$ cat src/rtl/tiny_core_sequencer.sv
// Multi-cycle 9-bit-ISA sequencer: fetches over imem req/ack, executes against a
// 4-entry register file, and performs loads/stores over dmem req/ack.
module tiny_core_sequencer #(
  parameter int unsigned DATA_W = 8,
  parameter int unsigned PC_W   = 8,
  parameter int unsigned RST_PC = 0
) (
  input  logic              clk,
  input  logic              reset,
  input  logic              start,
  output logic              imem_req,
  output logic [PC_W-1:0]   imem_addr,
  input  logic              imem_ack,
  input  logic [8:0]        imem_rdata,
  output logic              dmem_req,
  output logic              dmem_we,
  output logic [DATA_W-1:0] dmem_addr,
  output logic [DATA_W-1:0] dmem_wdata,
  input  logic              dmem_ack,
  input  logic [DATA_W-1:0] dmem_rdata,
  output logic              instr_done,
  output logic              busy,
  output logic              halted,
  output logic [PC_W-1:0]   dbg_pc
);

  typedef enum logic [2:0] {S_IDLE, S_FETCH, S_EXEC, S_MEM, S_WB, S_HALT} state_e;

  state_e                 state_q, state_d;
  logic [PC_W-1:0]        pc_q, pc_d;
  logic [8:0]             ir_q, ir_d;
  logic [3:0][DATA_W-1:0] rf_q;
  logic [DATA_W-1:0]      daddr_q, daddr_d, dwdata_q, dwdata_d, ld_q, ld_d;
  logic                   dwe_q, dwe_d;
  logic                   rf_we;
  logic [DATA_W-1:0]      rf_wd;

  logic        is_i, fn;
  logic [2:0]  op, imm;
  logic [1:0]  rd, rs;
  assign is_i = ir_q[8];
  assign op   = ir_q[7:5];
  assign rd   = ir_q[4:3];
  assign imm  = ir_q[2:0];
  assign rs   = ir_q[2:1];
  assign fn   = ir_q[0];

  logic [DATA_W-1:0] a, b, imm_z, alu_res;
  assign a     = rf_q[rd];
  assign b     = rf_q[rs];
  assign imm_z = DATA_W'(imm);

  logic is_mem, is_br, is_sys, br_taken;
  assign is_mem   = is_i && (op[2:1] == 2'b10);
  assign is_br    = is_i && (op[2:1] == 2'b01);
  assign is_sys   = !is_i && (op == 3'b111);
  assign br_taken = (a == rf_q[0]) ^ op[0];

  logic [PC_W-1:0] pc_inc, br_tgt, jr_tgt;
  assign pc_inc = pc_q + PC_W'(1);
  assign br_tgt = pc_q + PC_W'($signed(imm));

  generate
    if (PC_W <= DATA_W) begin : g_jr_trunc
      assign jr_tgt = b[PC_W-1:0];
    end else begin : g_jr_pad
      assign jr_tgt = {{(PC_W-DATA_W){1'b0}}, b};
    end
  endgenerate

  // R-type ops combine R[rd] with R[rs]; slt sets when R[rs] < R[rd] (signed).
  always_comb begin
    alu_res = '0;
    if (is_i) begin
      case (op)
        3'b000:  alu_res = a + imm_z;
        3'b001:  alu_res = a & imm_z;
        3'b110:  alu_res = a >> imm;
        3'b111:  alu_res = DATA_W'($signed(a) < $signed(imm_z));
        default: alu_res = '0;
      endcase
    end else begin
      case (op)
        3'b000:  alu_res = a + b;
        3'b001:  alu_res = a - b;
        3'b010:  alu_res = a & b;
        3'b011:  alu_res = a | b;
        3'b100:  alu_res = a ^ b;
        3'b101:  alu_res = a << b[2:0];
        3'b110:  alu_res = DATA_W'($signed(b) < $signed(a));
        default: alu_res = '0;
      endcase
    end
  end

  always_comb begin
    state_d    = state_q;
    pc_d       = pc_q;
    ir_d       = ir_q;
    daddr_d    = daddr_q;
    dwdata_d   = dwdata_q;
    dwe_d      = dwe_q;
    ld_d       = ld_q;
    rf_we      = 1'b0;
    rf_wd      = alu_res;
    imem_req   = 1'b0;
    dmem_req   = 1'b0;
    instr_done = 1'b0;
    case (state_q)
      S_IDLE: if (start) state_d = S_FETCH;
      S_FETCH: begin
        imem_req = 1'b1;
        if (imem_ack) begin
          ir_d    = imem_rdata;
          state_d = S_EXEC;
        end
      end
      S_EXEC: begin
        state_d    = S_FETCH;
        instr_done = 1'b1;
        pc_d       = pc_inc;
        if (is_mem) begin
          instr_done = 1'b0;
          pc_d       = pc_q;
          state_d    = S_MEM;
          daddr_d    = rf_q[imm[1:0]];
          dwdata_d   = a;
          dwe_d      = op[0];
        end else if (is_sys && fn) begin
          pc_d    = pc_q;
          state_d = S_HALT;
        end else if (is_sys) begin
          pc_d = jr_tgt;
        end else if (is_br) begin
          pc_d = br_taken ? br_tgt : pc_inc;
        end else begin
          rf_we = 1'b1;
        end
      end
      S_MEM: begin
        dmem_req = 1'b1;
        if (dmem_ack) begin
          if (dwe_q) begin
            instr_done = 1'b1;
            pc_d       = pc_inc;
            state_d    = S_FETCH;
          end else begin
            ld_d    = dmem_rdata;
            state_d = S_WB;
          end
        end
      end
      S_WB: begin
        rf_we      = 1'b1;
        rf_wd      = ld_q;
        pc_d       = pc_inc;
        instr_done = 1'b1;
        state_d    = S_FETCH;
      end
      S_HALT:  state_d = S_HALT;
      default: state_d = S_IDLE;
    endcase
  end

  always_ff @(posedge clk or negedge reset) begin
    if (!reset) begin
      state_q  <= S_IDLE;
      pc_q     <= PC_W'(RST_PC);
      ir_q     <= '0;
      rf_q     <= '0;
      daddr_q  <= '0;
      dwdata_q <= '0;
      dwe_q    <= 1'b0;
      ld_q     <= '0;
    end else begin
      state_q  <= state_d;
      pc_q     <= pc_d;
      ir_q     <= ir_d;
      daddr_q  <= daddr_d;
      dwdata_q <= dwdata_d;
      dwe_q    <= dwe_d;
      ld_q     <= ld_d;
      if (rf_we) rf_q[rd] <= rf_wd;
    end
  end

  assign imem_addr  = pc_q;
  assign dbg_pc     = pc_q;
  assign dmem_addr  = daddr_q;
  assign dmem_wdata = dwdata_q;
  assign dmem_we    = dwe_q;
  assign busy       = (state_q != S_IDLE) && (state_q != S_HALT);
  assign halted     = (state_q == S_HALT);

endmodule

$ cat config.mk
export PLATFORM = asap7
export DESIGN_NAME = tiny_core_sequencer
export DESIGN_NICKNAME = d
export VERILOG_FILES = /design/src/rtl/tiny_core_sequencer.sv
export SDC_FILE = /design/constraint.sdc
export NUM_CORES = 1
export LEC_CHECK = 0
export ABC_AREA = 1
export BUFFER_PORTS_ARGS = -buffer_cell BUFx2_ASAP7_75t_R
export CAP_MARGIN = 5
export CORE_ASPECT_RATIO = 1.25
export CORE_MARGIN = 2.5
export CORE_UTILIZATION = 40
export CORNER = BC
export CTS_CLUSTER_DIAMETER = 20
export CTS_CLUSTER_SIZE = 10
export DETAILED_ROUTE_END_ITERATION = 8
export PLACE_DENSITY = 0.56
export RECOVER_POWER = 50
export SLEW_MARGIN = 5
export SYNTH_ARGS = -nofsm -noshare
export SYNTH_HDL_FRONTEND = slang
export SYNTH_SLANG_ARGS = --single-unit
export TNS_END_PERCENT = 5
$ cat constraint.sdc
# times in ps, capacitances in fF
create_clock -name clk -period 675 [get_ports clk]
set_clock_uncertainty 5 [all_clocks]
set_input_delay 135 -clock clk [delete_from_list [all_inputs] [get_ports clk]]
set_output_delay 135 -clock clk [all_outputs]
set_load 5 [all_outputs]
* Word-level counts from Yosys, hierarchy flattened
Index checks and enable logic that the tools add are counted.
Storage, ports and cells: register bits 77
Cells by class: add/subtract/negate cells 5, magnitude comparators 6, equality and inequality tests 22, shift-type cells 2, multiplexer cells 39, bitwise operators 6, reduce and logical (&&, ||, !) cells 16
Operators by type and width (number):
- 2-to-1 mux 8 bit | 13
- one-hot mux 8 bit (7 select lines) | 1
- binary-select mux 8 bit (select 2 bit) | 3
- bitwise mux 32 bit | 1
- one-hot mux 8 bit (4 select lines) | 1
- one-hot mux 8 bit (3 select lines) | 1
- == test 3 bit, second input constant | 6
- 2-to-1 mux 3 bit | 6
- one-hot mux 3 bit (6 select lines) | 1
- adder 8 bit | 2
- demux 8 bit (select 2 bit) | 1
- == test 3 x 2 -> 1 bit, second input constant | 4
- != test 2 bit, second input constant | 6
- < comparator 2 x 3 -> 1 bit, second input constant | 3
- 2-to-1 mux 1 bit | 9
- adder 8 x 1 -> 8 bit, second input constant | 1
- adder 8 x 3 -> 8 bit | 1
- bitwise AND 8 x 3 -> 8 bit | 1
- bitwise AND 8 bit | 1
- == test 8 bit | 1
- < comparator 8 x 4 -> 1 bit | 1
- < comparator 8 bit | 1
- OR 8 bit | 1
- << shifter 8 x 3 -> 8 bit | 1
- 19 further kinds | 29

* Longest topological paths before layout
Gate-level depths: netlist (run 1).
word-level depth 10, gate-level depth with buffers 18

* Worst setup path before layout (run 1)
Ideal clock, no wire load.
path kind reg2reg, from register ir_q[2], to register rf_q[13] in the netlist's numbering, arrival time 328.0 ps, required time 654.8 ps, path slack 326.8 ps, stages on the path, launching flop included 19, buffers on the path 1, clock period less this slack 348.2 ps, cell sequence DFFASRHQNx1 -> BUFx4f -> INVx2 -> OAI21x1 -> NOR2x1 -> NOR2x1 -> NOR2x1 -> FAx1 -> INVx1 -> FAx1 -> INVx1 -> NAND2x1 -> AOI21x1 -> NAND2x1 -> AND3x1 -> NOR2x1 -> OAI21x1 -> AOI21x1 -> AOI21x1
Between the ends: longest elaborated chain between the ends 7, elaborated cells between the ends (all ways) 15, those cells by class 3 x add/sub; 2 x shift; 7 x mux; 3 x bitwise
RTL lines:
- start, declared | line 31 | logic [8:0] ir_q, ir_d;
- start signal, assigned | line 178 | ir_q <= ir_d;
- binary-select mux 8 bit (select 2 bit) | line 50 | assign b = rf_q[rs];
- 2-to-1 mux 8 bit (not written as such) | line 50
- subtractor 8 bit (tied with other cells) | line 85 | 3'b001: alu_res = a - b;
- one-hot mux 8 bit (7 select lines) | line 83 | case (op)
- 2-to-1 mux 8 bit * | line 74 | if (is_i) begin
- 2-to-1 mux 8 bit * | line 109 | case (state_q)
- bitwise mux 32 bit * | line 183 | if (rf_we) rf_q[rd] <= rf_wd;
- end signal, assigned by index | line 183
- end, declared | line 32 | logic [3:0][DATA_W-1:0] rf_q;
Every way passes the cells marked *; elsewhere a longest branch is shown, timed or not. The select of a mux whose other input is x is not followed. A chain may end at the register's enable or synchronous reset.

* Worst setup path in the final report (run 1)
from register ir_q[3], to register rf_q[13] in the netlist's numbering
Between the ends: longest elaborated chain between the ends 7, elaborated cells between the ends (all ways) 21, those cells by class 3 x add/sub; 2 x order compare; 2 x shift; 9 x mux; 4 x bitwise; 1 x reduce/logical
RTL lines:
- binary-select mux 8 bit (select 2 bit) | line 49 | assign a = rf_q[rd];
- 2-to-1 mux 8 bit (not written as such) | line 49
- subtractor 8 bit (tied with other cells) | line 85
- one-hot mux 8 bit (7 select lines) or one-hot mux 8 bit (4 select lines) (tied branches) | line 83, 75
- 2-to-1 mux 8 bit | line 74
- 2-to-1 mux 8 bit | line 109
- bitwise mux 32 bit * | line 183
Marks and branches as above.

==> reports/results.md, run 1 <==
| Stage | Item | Reported |
|:---|:---|:---|
| status | Run status | finished clean |
| grt | Maximum number of pins on one net before global-route repair | 50 |
| yosys | Count of state elements after synthesis | 77 |
| clocking | Number of gates resized after cts | 0 |
| timing | Min Clock Period, post-route | 566 ps |
| place | Number of buffers added on ports | 59 |
| timing | Worst slew pin tran | 261 ps |
| yosys | Post-synthesis instance area | 115 µm² |
| min path | Hold-critical path endpoint | dmem_addr[0]$_DFFE_PN0P_ |
| grt | GR Overflow Total | 0 |
| job | Max-cap check violation count | 0 |
| place | Hpwl dp | 2430 µm |
| yosys | Synth top area share | 0.254 |
| yosys | Count of synthesis-stage warnings from yosys | 1 |
| timing | Count of final hold-check violations | 0 |
| floorplan | Width of the die | 20.1 µm |
| worst setup path | Kind of start point of the critical path | flip-flop |
| min path | Worst min-delay path category | reg2reg |
| clocking | Clock sink count | 77 |
| floorplan | Placeable core region | 281 µm² |
| timing | Max Freq | 1770 MHz |
| worst setup path | Capturing point of the worst reg2reg path | rf_q[13]$_DFFE_PN0P_ |
| worst setup path | Worst setup EP type | flip-flop |
| clocking | Htree depth | 3 |
| routing | Count of TritonRoute iterations in the first routing pass | 4 |
| clocking | Num CTS Buffers | 9 |
| grt | Wire length of the first global-routing pass | 4560 µm |
| clocking | Maximum clock insertion buffer count | 2 |
| clocking | Clock latency reported for the late side of the worst-skew pair | 52 ps |
| min path | Cell depth of the worst min-delay path | 1 |
| timing | Number of slew-limit violations in the final report | 0 |
| floorplan | Initial core utilization | 0.409 |
| clocking | Post-CTS setup-driven buffer insertion count | 0 |
| worst setup path | Classification of the worst setup path | reg2reg |
| final layout | Share of final-layout standard cells stronger than drive strength 1 | 0.194 |
| routing | Via count normalized by instance count | 7.26 |
| floorplan | Row Count | 69 |
| yosys | Proportion of synthesized chip area in sequential cells | 0.254 |
| routing | Count of routing violations after the opening detailed-route iteration | 172 |
| yosys | Yosys top cell by area | DFFASRHQNx1 |
| place | Gpl congestion | 0.600 |
| grt | GRT Overall Usage | 0.0763 |
| clocking | Hold buffer count at cts | 0 |
| worst setup path | Crit path max fanout | 22 |
| yosys | Average instance area after synthesis | 0.117 µm² |
| yosys | Number of standard cells after synthesis | 978 |
| floorplan | Die H | 23.9 µm |
| min path | Min-delay src | dmem_addr[0]$_DFFE_PN0P_ |
| final layout | Layout overhead on the synthesized area | 8.16% |
| timing | Post-route setup TNS | 0 ps |
| routing | Sum of routed wire length over all layers | 3090 µm |
| worst setup path | Arrival time worst endpoint | 596 ps |
| timing | Unrepaired setup endpoints after global routing | no |
| routing | WL/cell | 2.54 µm |
| clocking | Clock root buffer | BUFx4 |
| routing | Post-detailed-route count of antenna-violating nets | 0 |
| clocking | CTS tree | built |
| clocking | Clock transition at path regs | 22 ps |
| worst setup path | Worst R2R Start | ir_q[3]$_DFFE_PN0P_ |
| yosys | Cell types occupying the most area after synthesis | DFFASRHQNx1, NOR2x1, AOI21x1 |
| yosys | Count of different cell masters after synthesis | 43 |
| routing | Via total after detailed routing | 8841 |
| floorplan | # IOs | 60 |
| worst setup path | FF-to-FF setup slack | 109 ps |
| floorplan | Full die area | 482 µm² |
| grt | Via count of the first global-routing pass | 7859 |
| worst setup path | R2R depth | 17 |
| timing | Relative slew slack | 0.186 |
| timing | Final setup fails | 0 |
| routing | Number of remaining DRC errors | 0 |
| timing | Ratio of final minimum period to clock period | 0.838 |
| worst setup path | Data required time of the worst path | 706 ps |
| worst setup path | CP startpoint | ir_q[3]$_DFFE_PN0P_ |
| final layout | Net count reported at finish | 1104 |
| final layout | Number of diodes added for antenna fixing | 0 |
==> metal layers <==
layer | vias to the layer above | share of wire | wire (µm) | track usage
M6 | 0 | 0 | 0 | 0
M4 | 74 | 0.076 | 234 | 0.0157
M5 | 0 | 0.040 | 124 | 0.0213
M2 | 4988 | 0.34 | 1050 | 0.155
M7 | - | 0 | 0 | 0
M1 | 3295 | - | - | -
M3 | 484 | 0.54 | 1680 | 0.174
==> state kept, by name (all words and copies together), names as in the netlist <==
register,flops
ld_q,8
ir_q,9
dmem_wdata,8
dmem_addr,8
state_q,3
rf_q,32
dmem_we,1
dbg_pc,8
==> logic make-up (layout without fill, tap and decap cells) <==
family                     after synthesis  count (layout)  share of synthesized area
DFF                                     77              77                      0.254
AOI/OAI and AO/OA                      320             320                      0.305
buffers and inverters                  180             206                     0.0905
other                                    1              77                   0.000381
adders and majority gates                8               8                     0.0136
and+or+nand+nor                        360             360                      0.291
xor gates and xnor gates                32              32                     0.0449
==> worst max-delay path, stage by stage (launching register included) <==
cell and delay [ps]:
DFFASRHQNx1 118, INVx1 115, NAND2x1 30, AOI21x1 14, NOR2x1 24, NOR2x1 23, FAx1 31, INVx1 18
FAx1 34, INVx1 13, NAND2x1 15, AOI21x1 9, NAND2x1 8, AND3x1 20, NOR2x1 11, OAI21x1 7
AOI21x1 18, AOI21x1 12
==> worst max path at each step <==
stage / to / slack (ps) / cells past startpoint
2_1_floorplan: rf_q[13]$_DFFE_PN0P_ / 327 / 18
4_1_cts: instr_done / 169 / 7
6_report: rf_q[13]$_DFFE_PN0P_ / 109 / 17
3_3_place_gp: rf_q[13]$_DFFE_PN0P_ / 178 / 18
3_5_place_dp: rf_q[13]$_DFFE_PN0P_ / 176 / 18
5_1_grt: rf_q[13]$_DFFE_PN0P_ / 85 / 17
==> metrics by stage <==
step / utilization / worst slack, ps / area, µm² / hold WS (ps) / instances
after floorplan: - / 327 / 118 / 31.9 / 1054
after global placement: 0.435 / 178 / 122 / 33.1 / 1202
after detailed placement: 0.435 / 176 / 122 / 33.5 / 1202
after CTS: 0.442 / 169 / 124 / 33.8 / 1218
after global routing: 0.442 / 85.2 / 124 / 34.8 / 1218
final: 0.442 / 109 / 124 / 33.4 / 1218
==> layout by cell type, fill, tap and decap left out, types with 9 or more instances in the layout <==
cell and instances:
NOR2x1 135, INVx1 119, NAND2x1 112, AO21x1 103, AOI21x1 93, DFFASRHQNx1 77
TIEHIx1 77, OAI21x1 61, BUFx2 60, AND3x1 40, AND2x2 33, OA21x2 26
XOR2x2 26, NAND3x1 10, OA211x2 10, BUFx4 9
==> Yosys cell counts, drive strengths merged <==
cell type  count
NOR2         139
INV          127
NAND2        119
AO21         103
AOI21         93
DFFASRHQN     77
OAI21         61
BUF           53
AND3          40
AND2          35
XOR2          27
OA21          26
NAND3         10
OA211         10
AOI22          7
FA             7
AOI211         6
OA22           6
XNOR2          5
AO221          4
NOR3           4
OAI22          3
OR2            3
OR4            3
AND4           2
OR3            2
OR5            2
AND5           1
AOI221         1
MAJ            1
TIEHI          1
==> cell type report <==
| class | instances | area, µm² |
|---|---|---|
| tie cells | 77 | 3.37 |
| multi-input cells | 720 | 75.1 |
| fillers | 1579 | 157 |
| clock buffers | 9 | 0.919 |
| well taps | 138 | 4.02 |
| inverters | 127 | 5.73 |
| flip-flops and latches | 77 | 29.2 |
| clock inverters | 7 | 1.11 |
| repair buffers | 63 | 4.64 |
Power of run 1 is not shown: default switching activity piles up to over one toggle a cycle in this logic, so the estimate is an artifact.
==> inputs of run 2 (changes only) <==
Clock period 675 ps to 530 ps, I/O delays scaled along.
==> reports/results.md, run 2 (same netlist as run 1, synthesis figures left out) <==
| Stage | Item | Reported | Change |
|:---|:---|:---|:---|
| timing | Number of slew-limit violations in the final report | 0 | unchanged |
| final layout | Share of final-layout standard cells stronger than drive strength 1 | 0.199 | was 0.194 |
| timing | Worst slew pin tran | 310 ps | was 261 ps |
| floorplan | Row Count | 69 | unchanged |
| timing | Min Clock Period, post-route | 479 ps |  |
| floorplan | Initial core utilization | 0.409 | unchanged |
| timing | Ratio of final minimum period to clock period | 0.903 |  |
| job | Max-cap check violation count | 0 | unchanged |
| worst setup path | Arrival time worst endpoint | 368 ps | was 596 ps |
| place | Hpwl dp | 2460 µm | was 2430 µm |
| grt | Maximum number of pins on one net before global-route repair | 78 | was 50 |
| clocking | Number of gates resized after cts | 0 | unchanged |
| routing | Via total after detailed routing | 8743 | was 8841 |
| clocking | Clock latency reported for the late side of the worst-skew pair | 52 ps | about the same |
| timing | Count of final hold-check violations | 0 | unchanged |
| grt | GRT Overall Usage | 0.0775 | was 0.0763 |
| status | Run status | finished clean | unchanged |
| clocking | Htree depth | 3 | unchanged |
| routing | Post-detailed-route count of antenna-violating nets | 0 | unchanged |
| min path | Worst min-delay path category | reg2reg | unchanged |
| timing | Final setup fails | 0 | unchanged |
| grt | Via count of the first global-routing pass | 7995 | was 7859 |
| final layout | Largest registers | rf_q (32), ir_q (9) | unchanged |
| clocking | Hold buffer count at cts | 0 | unchanged |
| routing | Wire length on M4 | 183 µm | was 234 µm |
| clocking | Clock sink count | 77 | unchanged |
| routing | Number of remaining DRC errors | 0 | unchanged |
| routing | Count of TritonRoute iterations in the first routing pass | 4 | unchanged |
| worst setup path | Worst setup EP type | primary output | was flip-flop |
| floorplan | Placeable core region | 281 µm² | unchanged |
| final layout | Layout overhead on the synthesized area | 8.30% | was 8.16% |
| place | Number of buffers added on ports | 59 | unchanged |
| worst setup path | Data required time of the worst path | 419 ps | was 706 ps |
| clocking | Clock root buffer | BUFx4 | unchanged |
| floorplan | Die H | 23.9 µm | unchanged |
| floorplan | # IOs | 60 | unchanged |
| routing | Detailed-routed wire length on M3 | 1690 µm | was 1680 µm |
| final layout | Number of diodes added for antenna fixing | 0 | unchanged |
| place | Gpl congestion | 0.620 | was 0.600 |
| final layout | Net count reported at finish | 1108 | was 1104 |
| routing | Via count normalized by instance count | 7.15 | was 7.26 |
| clocking | Post-CTS setup-driven buffer insertion count | 0 | unchanged |
| timing | Max Freq | 2090 MHz |  |
| timing | WHS | 33.3 ps | was 33.4 ps |
| timing | Unrepaired setup endpoints after global routing | no | unchanged |
| grt | Wire length of the first global-routing pass | 4640 µm | was 4560 µm |
| worst setup path | Crit path max fanout | 30 | was 22 |
| grt | GR Overflow Total | 0 | unchanged |
| routing | WL/cell | 2.54 µm | about the same |
| routing | Sum of routed wire length over all layers | 3110 µm | was 3090 µm |
| clocking | Clock transition at path regs | 23 ps | was 22 ps |
| floorplan | Width of the die | 20.1 µm | unchanged |
| final layout | Final standard cell count with taps included and fillers excluded | 1222 | was 1218 |
| final layout | Commonest cells after routing, fill and taps aside | NOR2x1, INVx1, NAND2x1, AO21x1, AOI21x1 | unchanged |
| worst setup path | Kind of start point of the critical path | flip-flop | unchanged |
| clocking | CTS tree | built | unchanged |
| final layout | Reg with most FFs | rf_q | unchanged |
| routing | Count of routing violations after the opening detailed-route iteration | 186 | was 172 |
| clocking | Num CTS Buffers | 9 | unchanged |
| routing | M2 WL | 1060 µm | was 1050 µm |
| timing | Relative slew slack | 0.0328 | was 0.186 |
| floorplan | Full die area | 482 µm² | unchanged |
| place | Cell Count Post-Placement | 1206 | was 1202 |
| final layout | Fill cell count | 1542 | was 1579 |
| final layout | Max FFs per register | 32 | unchanged |
| final layout | Most common cell after layout, fill and taps aside | NOR2x1 | unchanged |
| clocking | Maximum clock insertion buffer count | 2 | unchanged |
| worst setup path | Classification of the worst setup path | reg2out | was reg2reg |
| timing | Post-route setup TNS | 0 ps | unchanged |
[run 2: changes by cell type in the layout (fill, tap and decap cells not counted)]
cell,delta
INVx3,+1
BUFx3,+4
INVx1,-2
BUFx2,+1
INVx4,-1
CKINVDCx5p33,-1
INVx5,+1
INVx2,+1
[run 2: layer usage]
metal | part of all wire | vias to the layer above | track usage
M5 | 0.058 | 0 | 0.0292
M7 | 0 | - | 0
M3 | 0.54 | 431 | 0.177
M6 | 0 | 0 | 0
M2 | 0.34 | 4911 | 0.151
M1 | - | 3303 | -
M4 | 0.059 | 98 | 0.0155
[run 2: path summary, 6_finish.rpt]
check,depth (start not counted),start,end,slack (ps)
min in group asynchronous,2,reset,rf_q[23]$_DFFE_PN0P_,104
min,1,dmem_addr[0]$_DFFE_PN0P_,dmem_addr[0]$_DFFE_PN0P_,33
max reg2reg,17,ir_q[1]$_DFFE_PN0P_,rf_q[5]$_DFFE_PN0P_,99
max in group asynchronous,2,reset,dbg_pc[3]$_DFFE_PN0P_,343
min reg2reg,1,dmem_addr[0]$_DFFE_PN0P_,dmem_addr[0]$_DFFE_PN0P_,33
max,7,ir_q[8]$_DFFE_PN0P_,instr_done,51
[run 2: through the flow]
stage                util  setup WS, ps  instance area [µm²]
floorplan               -           182                  118
global placement    0.437           109                  123
finish              0.443          51.4                  124
global route        0.443          40.5                  124
detailed placement  0.437           105                  123
CTS                 0.443          54.9                  124
[run 2: critical path, cell delays in order, from the launching register on]
cell         delay [ps]
DFFASRHQNx1          73
INVx1                53
AND3x1               34
AND2x2               50
INVx1                34
OA21x2               22
AND3x1               16
BUFx2                22
[run 2: cell type report]
class                           count  area [µm²]  share of cell area
Clock buffer                       10       0.991             0.00798
Timing Repair Buffer               67        4.99              0.0401
Tap cell                          138        4.02              0.0324
Sequential cell                    77        29.2               0.235
Tie cell                           77        3.37              0.0271
Inverter                          127        5.80              0.0467
Multi-Input combinational cell    720        75.1               0.605
Clock inverter                      6       0.773             0.00622
Power of run 2 is left out for the same reason.
==> inputs of run 3 (changes only) <==
Settings changed: CORE_UTILIZATION 40 to 62, PLACE_DENSITY 0.56 to 0.81, SLEW_MARGIN 5 to 15.
==> reports/results.md, run 3 (same netlist as run 1, synthesis figures left out) <==
| Stage | Item | Reported | Change |
|:---|:---|:---|:---|
| status | Run status | finished clean | unchanged |
| clocking | Hold buffer count at cts | 0 | unchanged |
| final layout | Net count reported at finish | 1108 | unchanged |
| final layout | Largest registers | rf_q (32), ir_q (9) | unchanged |
| grt | GRT Overall Usage | 0.0956 | was 0.0775 |
| grt | Maximum number of pins on one net before global-route repair | 47 | was 78 |
| floorplan | Row Count | 55 | was 69 |
| final layout | Number of diodes added for antenna fixing | 0 | unchanged |
| place | Gpl congestion | 0.612 | was 0.620 |
| clocking | Maximum clock insertion buffer count | 2 | unchanged |
| final layout | Max FFs per register | 32 | unchanged |
| place | Hpwl dp | 2230 µm | was 2460 µm |
| floorplan | Full die area | 347 µm² | was 482 µm² |
| worst setup path | Kind of start point of the critical path | flip-flop | unchanged |
| grt | Via count of the first global-routing pass | 8016 | was 7995 |
| floorplan | Initial core utilization | 0.639 | was 0.409 |
| worst setup path | Data required time of the worst path | 419 ps | about the same |
| clocking | Number of gates resized after cts | 0 | unchanged |
| job | Max-cap check violation count | 0 | unchanged |
| worst setup path | Arrival time worst endpoint | 362 ps | was 368 ps |
| routing | Sum of routed wire length over all layers | 2790 µm | was 3110 µm |
| final layout | Layout overhead on the synthesized area | 7.98% | was 8.30% |
| routing | Number of remaining DRC errors | 0 | unchanged |
| timing | Number of slew-limit violations in the final report | 0 | unchanged |
| final layout | Most common cell after layout, fill and taps aside | NOR2x1 | unchanged |
| floorplan | Placeable core region | 180 µm² | was 281 µm² |
| routing | Count of TritonRoute iterations in the first routing pass | 4 | unchanged |
| routing | Post-detailed-route count of antenna-violating nets | 0 | unchanged |
| timing | Count of final hold-check violations | 0 | unchanged |
| floorplan | # IOs | 60 | unchanged |
| grt | Wire length of the first global-routing pass | 4250 µm | was 4640 µm |
| final layout | Fill cell count | 1019 | was 1542 |
| routing | Count of routing violations after the opening detailed-route iteration | 132 | was 186 |
| grt | GR Overflow Total | 0 | unchanged |
| final layout | Reg with most FFs | rf_q | unchanged |
| timing | Unrepaired setup endpoints after global routing | no | unchanged |
| timing | Min Clock Period, post-route | 473 ps | was 479 ps |
| floorplan | Die H | 20.2 µm | was 23.9 µm |
| clocking | Clock sink count | 77 | unchanged |
| timing | Relative slew slack | 0.435 | was 0.0328 |
| routing | WL/cell | 2.34 µm | was 2.54 µm |
| timing | WHS | 34.1 ps | was 33.3 ps |
| floorplan | Width of the die | 17.2 µm | was 20.1 µm |
| clocking | Htree depth | 3 | unchanged |
| timing | Max Freq | 2120 MHz | was 2090 MHz |
| worst setup path | Crit path max fanout | 30 | unchanged |
| clocking | Clock root buffer | BUFx4 | unchanged |
| timing | Ratio of final minimum period to clock period | 0.892 | was 0.903 |
| worst setup path | Worst setup EP type | primary output | unchanged |
| min path | Worst min-delay path category | reg2reg | unchanged |
| clocking | CTS tree | built | unchanged |
| final layout | Utilization after layout | 0.690 | was 0.443 |
| timing | Worst slew pin tran | 181 ps | was 310 ps |
| timing | Final setup fails | 0 | unchanged |
| clocking | Num CTS Buffers | 9 | unchanged |
| routing | Via total after detailed routing | 8769 | was 8743 |
| final layout | Share of final-layout standard cells stronger than drive strength 1 | 0.199 | unchanged |
| place | Number of buffers added on ports | 59 | unchanged |
| routing | Via count normalized by instance count | 7.34 | was 7.15 |
| final layout | Commonest cells after routing, fill and taps aside | NOR2x1, INVx1, NAND2x1, AO21x1, AOI21x1 | unchanged |
| timing | Post-route setup TNS | 0 ps | unchanged |
| clocking | Clock transition at path regs | 21 ps | was 23 ps |
| worst setup path | Classification of the worst setup path | reg2out | unchanged |
| clocking | Post-CTS setup-driven buffer insertion count | 0 | unchanged |
| clocking | Clock latency reported for the late side of the worst-skew pair | 51 ps | was 52 ps |
run 3: path summary, 6_finish.rpt:
kind / from / endpoint / slack [ps] / cells past startpoint
max: ir_q[8]$_DFFE_PN0P_ / instr_done / 57 / 7
min: dmem_addr[1]$_DFFE_PN0P_ / dmem_addr[1]$_DFFE_PN0P_ / 34 / 1
max reg2reg: ir_q[1]$_DFFE_PN0P_ / rf_q[13]$_DFFE_PN0P_ / 103 / 17
min reg2reg: dmem_addr[1]$_DFFE_PN0P_ / dmem_addr[1]$_DFFE_PN0P_ / 34 / 1
max in group asynchronous: reset / dmem_wdata[1]$_DFFE_PN0P_ / 321 / 2
min in group asynchronous: reset / dbg_pc[6]$_DFFE_PN0P_ / 72 / 1
run 3: per-layer routing:
| layer | global-route usage | vias to the layer above | wire [µm] |
|---|---|---|---|
| M4 | 0.0161 | 101 | 274 |
| M6 | 0 | 0 | 0 |
| M2 | 0.187 | 4760 | 841 |
| M1 | - | 3303 | - |
| M5 | 0.0353 | 0 | 152 |
| M3 | 0.221 | 605 | 1530 |
| M7 | 0 | - | 0 |
run 3: cell type report:
cell class                      instances  area (µm²)  area share
Inverter                              127        5.80      0.0468
Tap cell                              110        3.21      0.0259
Multi-Input combinational cell        720        75.1       0.606
Clock buffer                           10        1.15     0.00930
Clock inverter                          6        1.06     0.00859
Tie cell                               77        3.37      0.0272
Sequential cell                        77        29.2       0.236
Timing Repair Buffer                   67        4.99      0.0403
run 3: critical path: stages, from the launching register on:
cell and delay [ps]:
DFFASRHQNx1 75, INVx1 50, AND3x1 34, AND2x2 51
INVx1 32, OA21x2 21, AND3x1 16, BUFx2 22
run 3: stage by stage:
step / area [µm²] / std cells / worst slack, ps
final: 124 / 1194 / 57.3
after global routing: 124 / 1194 / 52.0
after CTS: 124 / 1194 / 64.2
after detailed placement: 122 / 1178 / 110
after global placement: 122 / 1178 / 119
after floorplan: 118 / 1054 / 182
Power of run 3 is left out for the same reason.
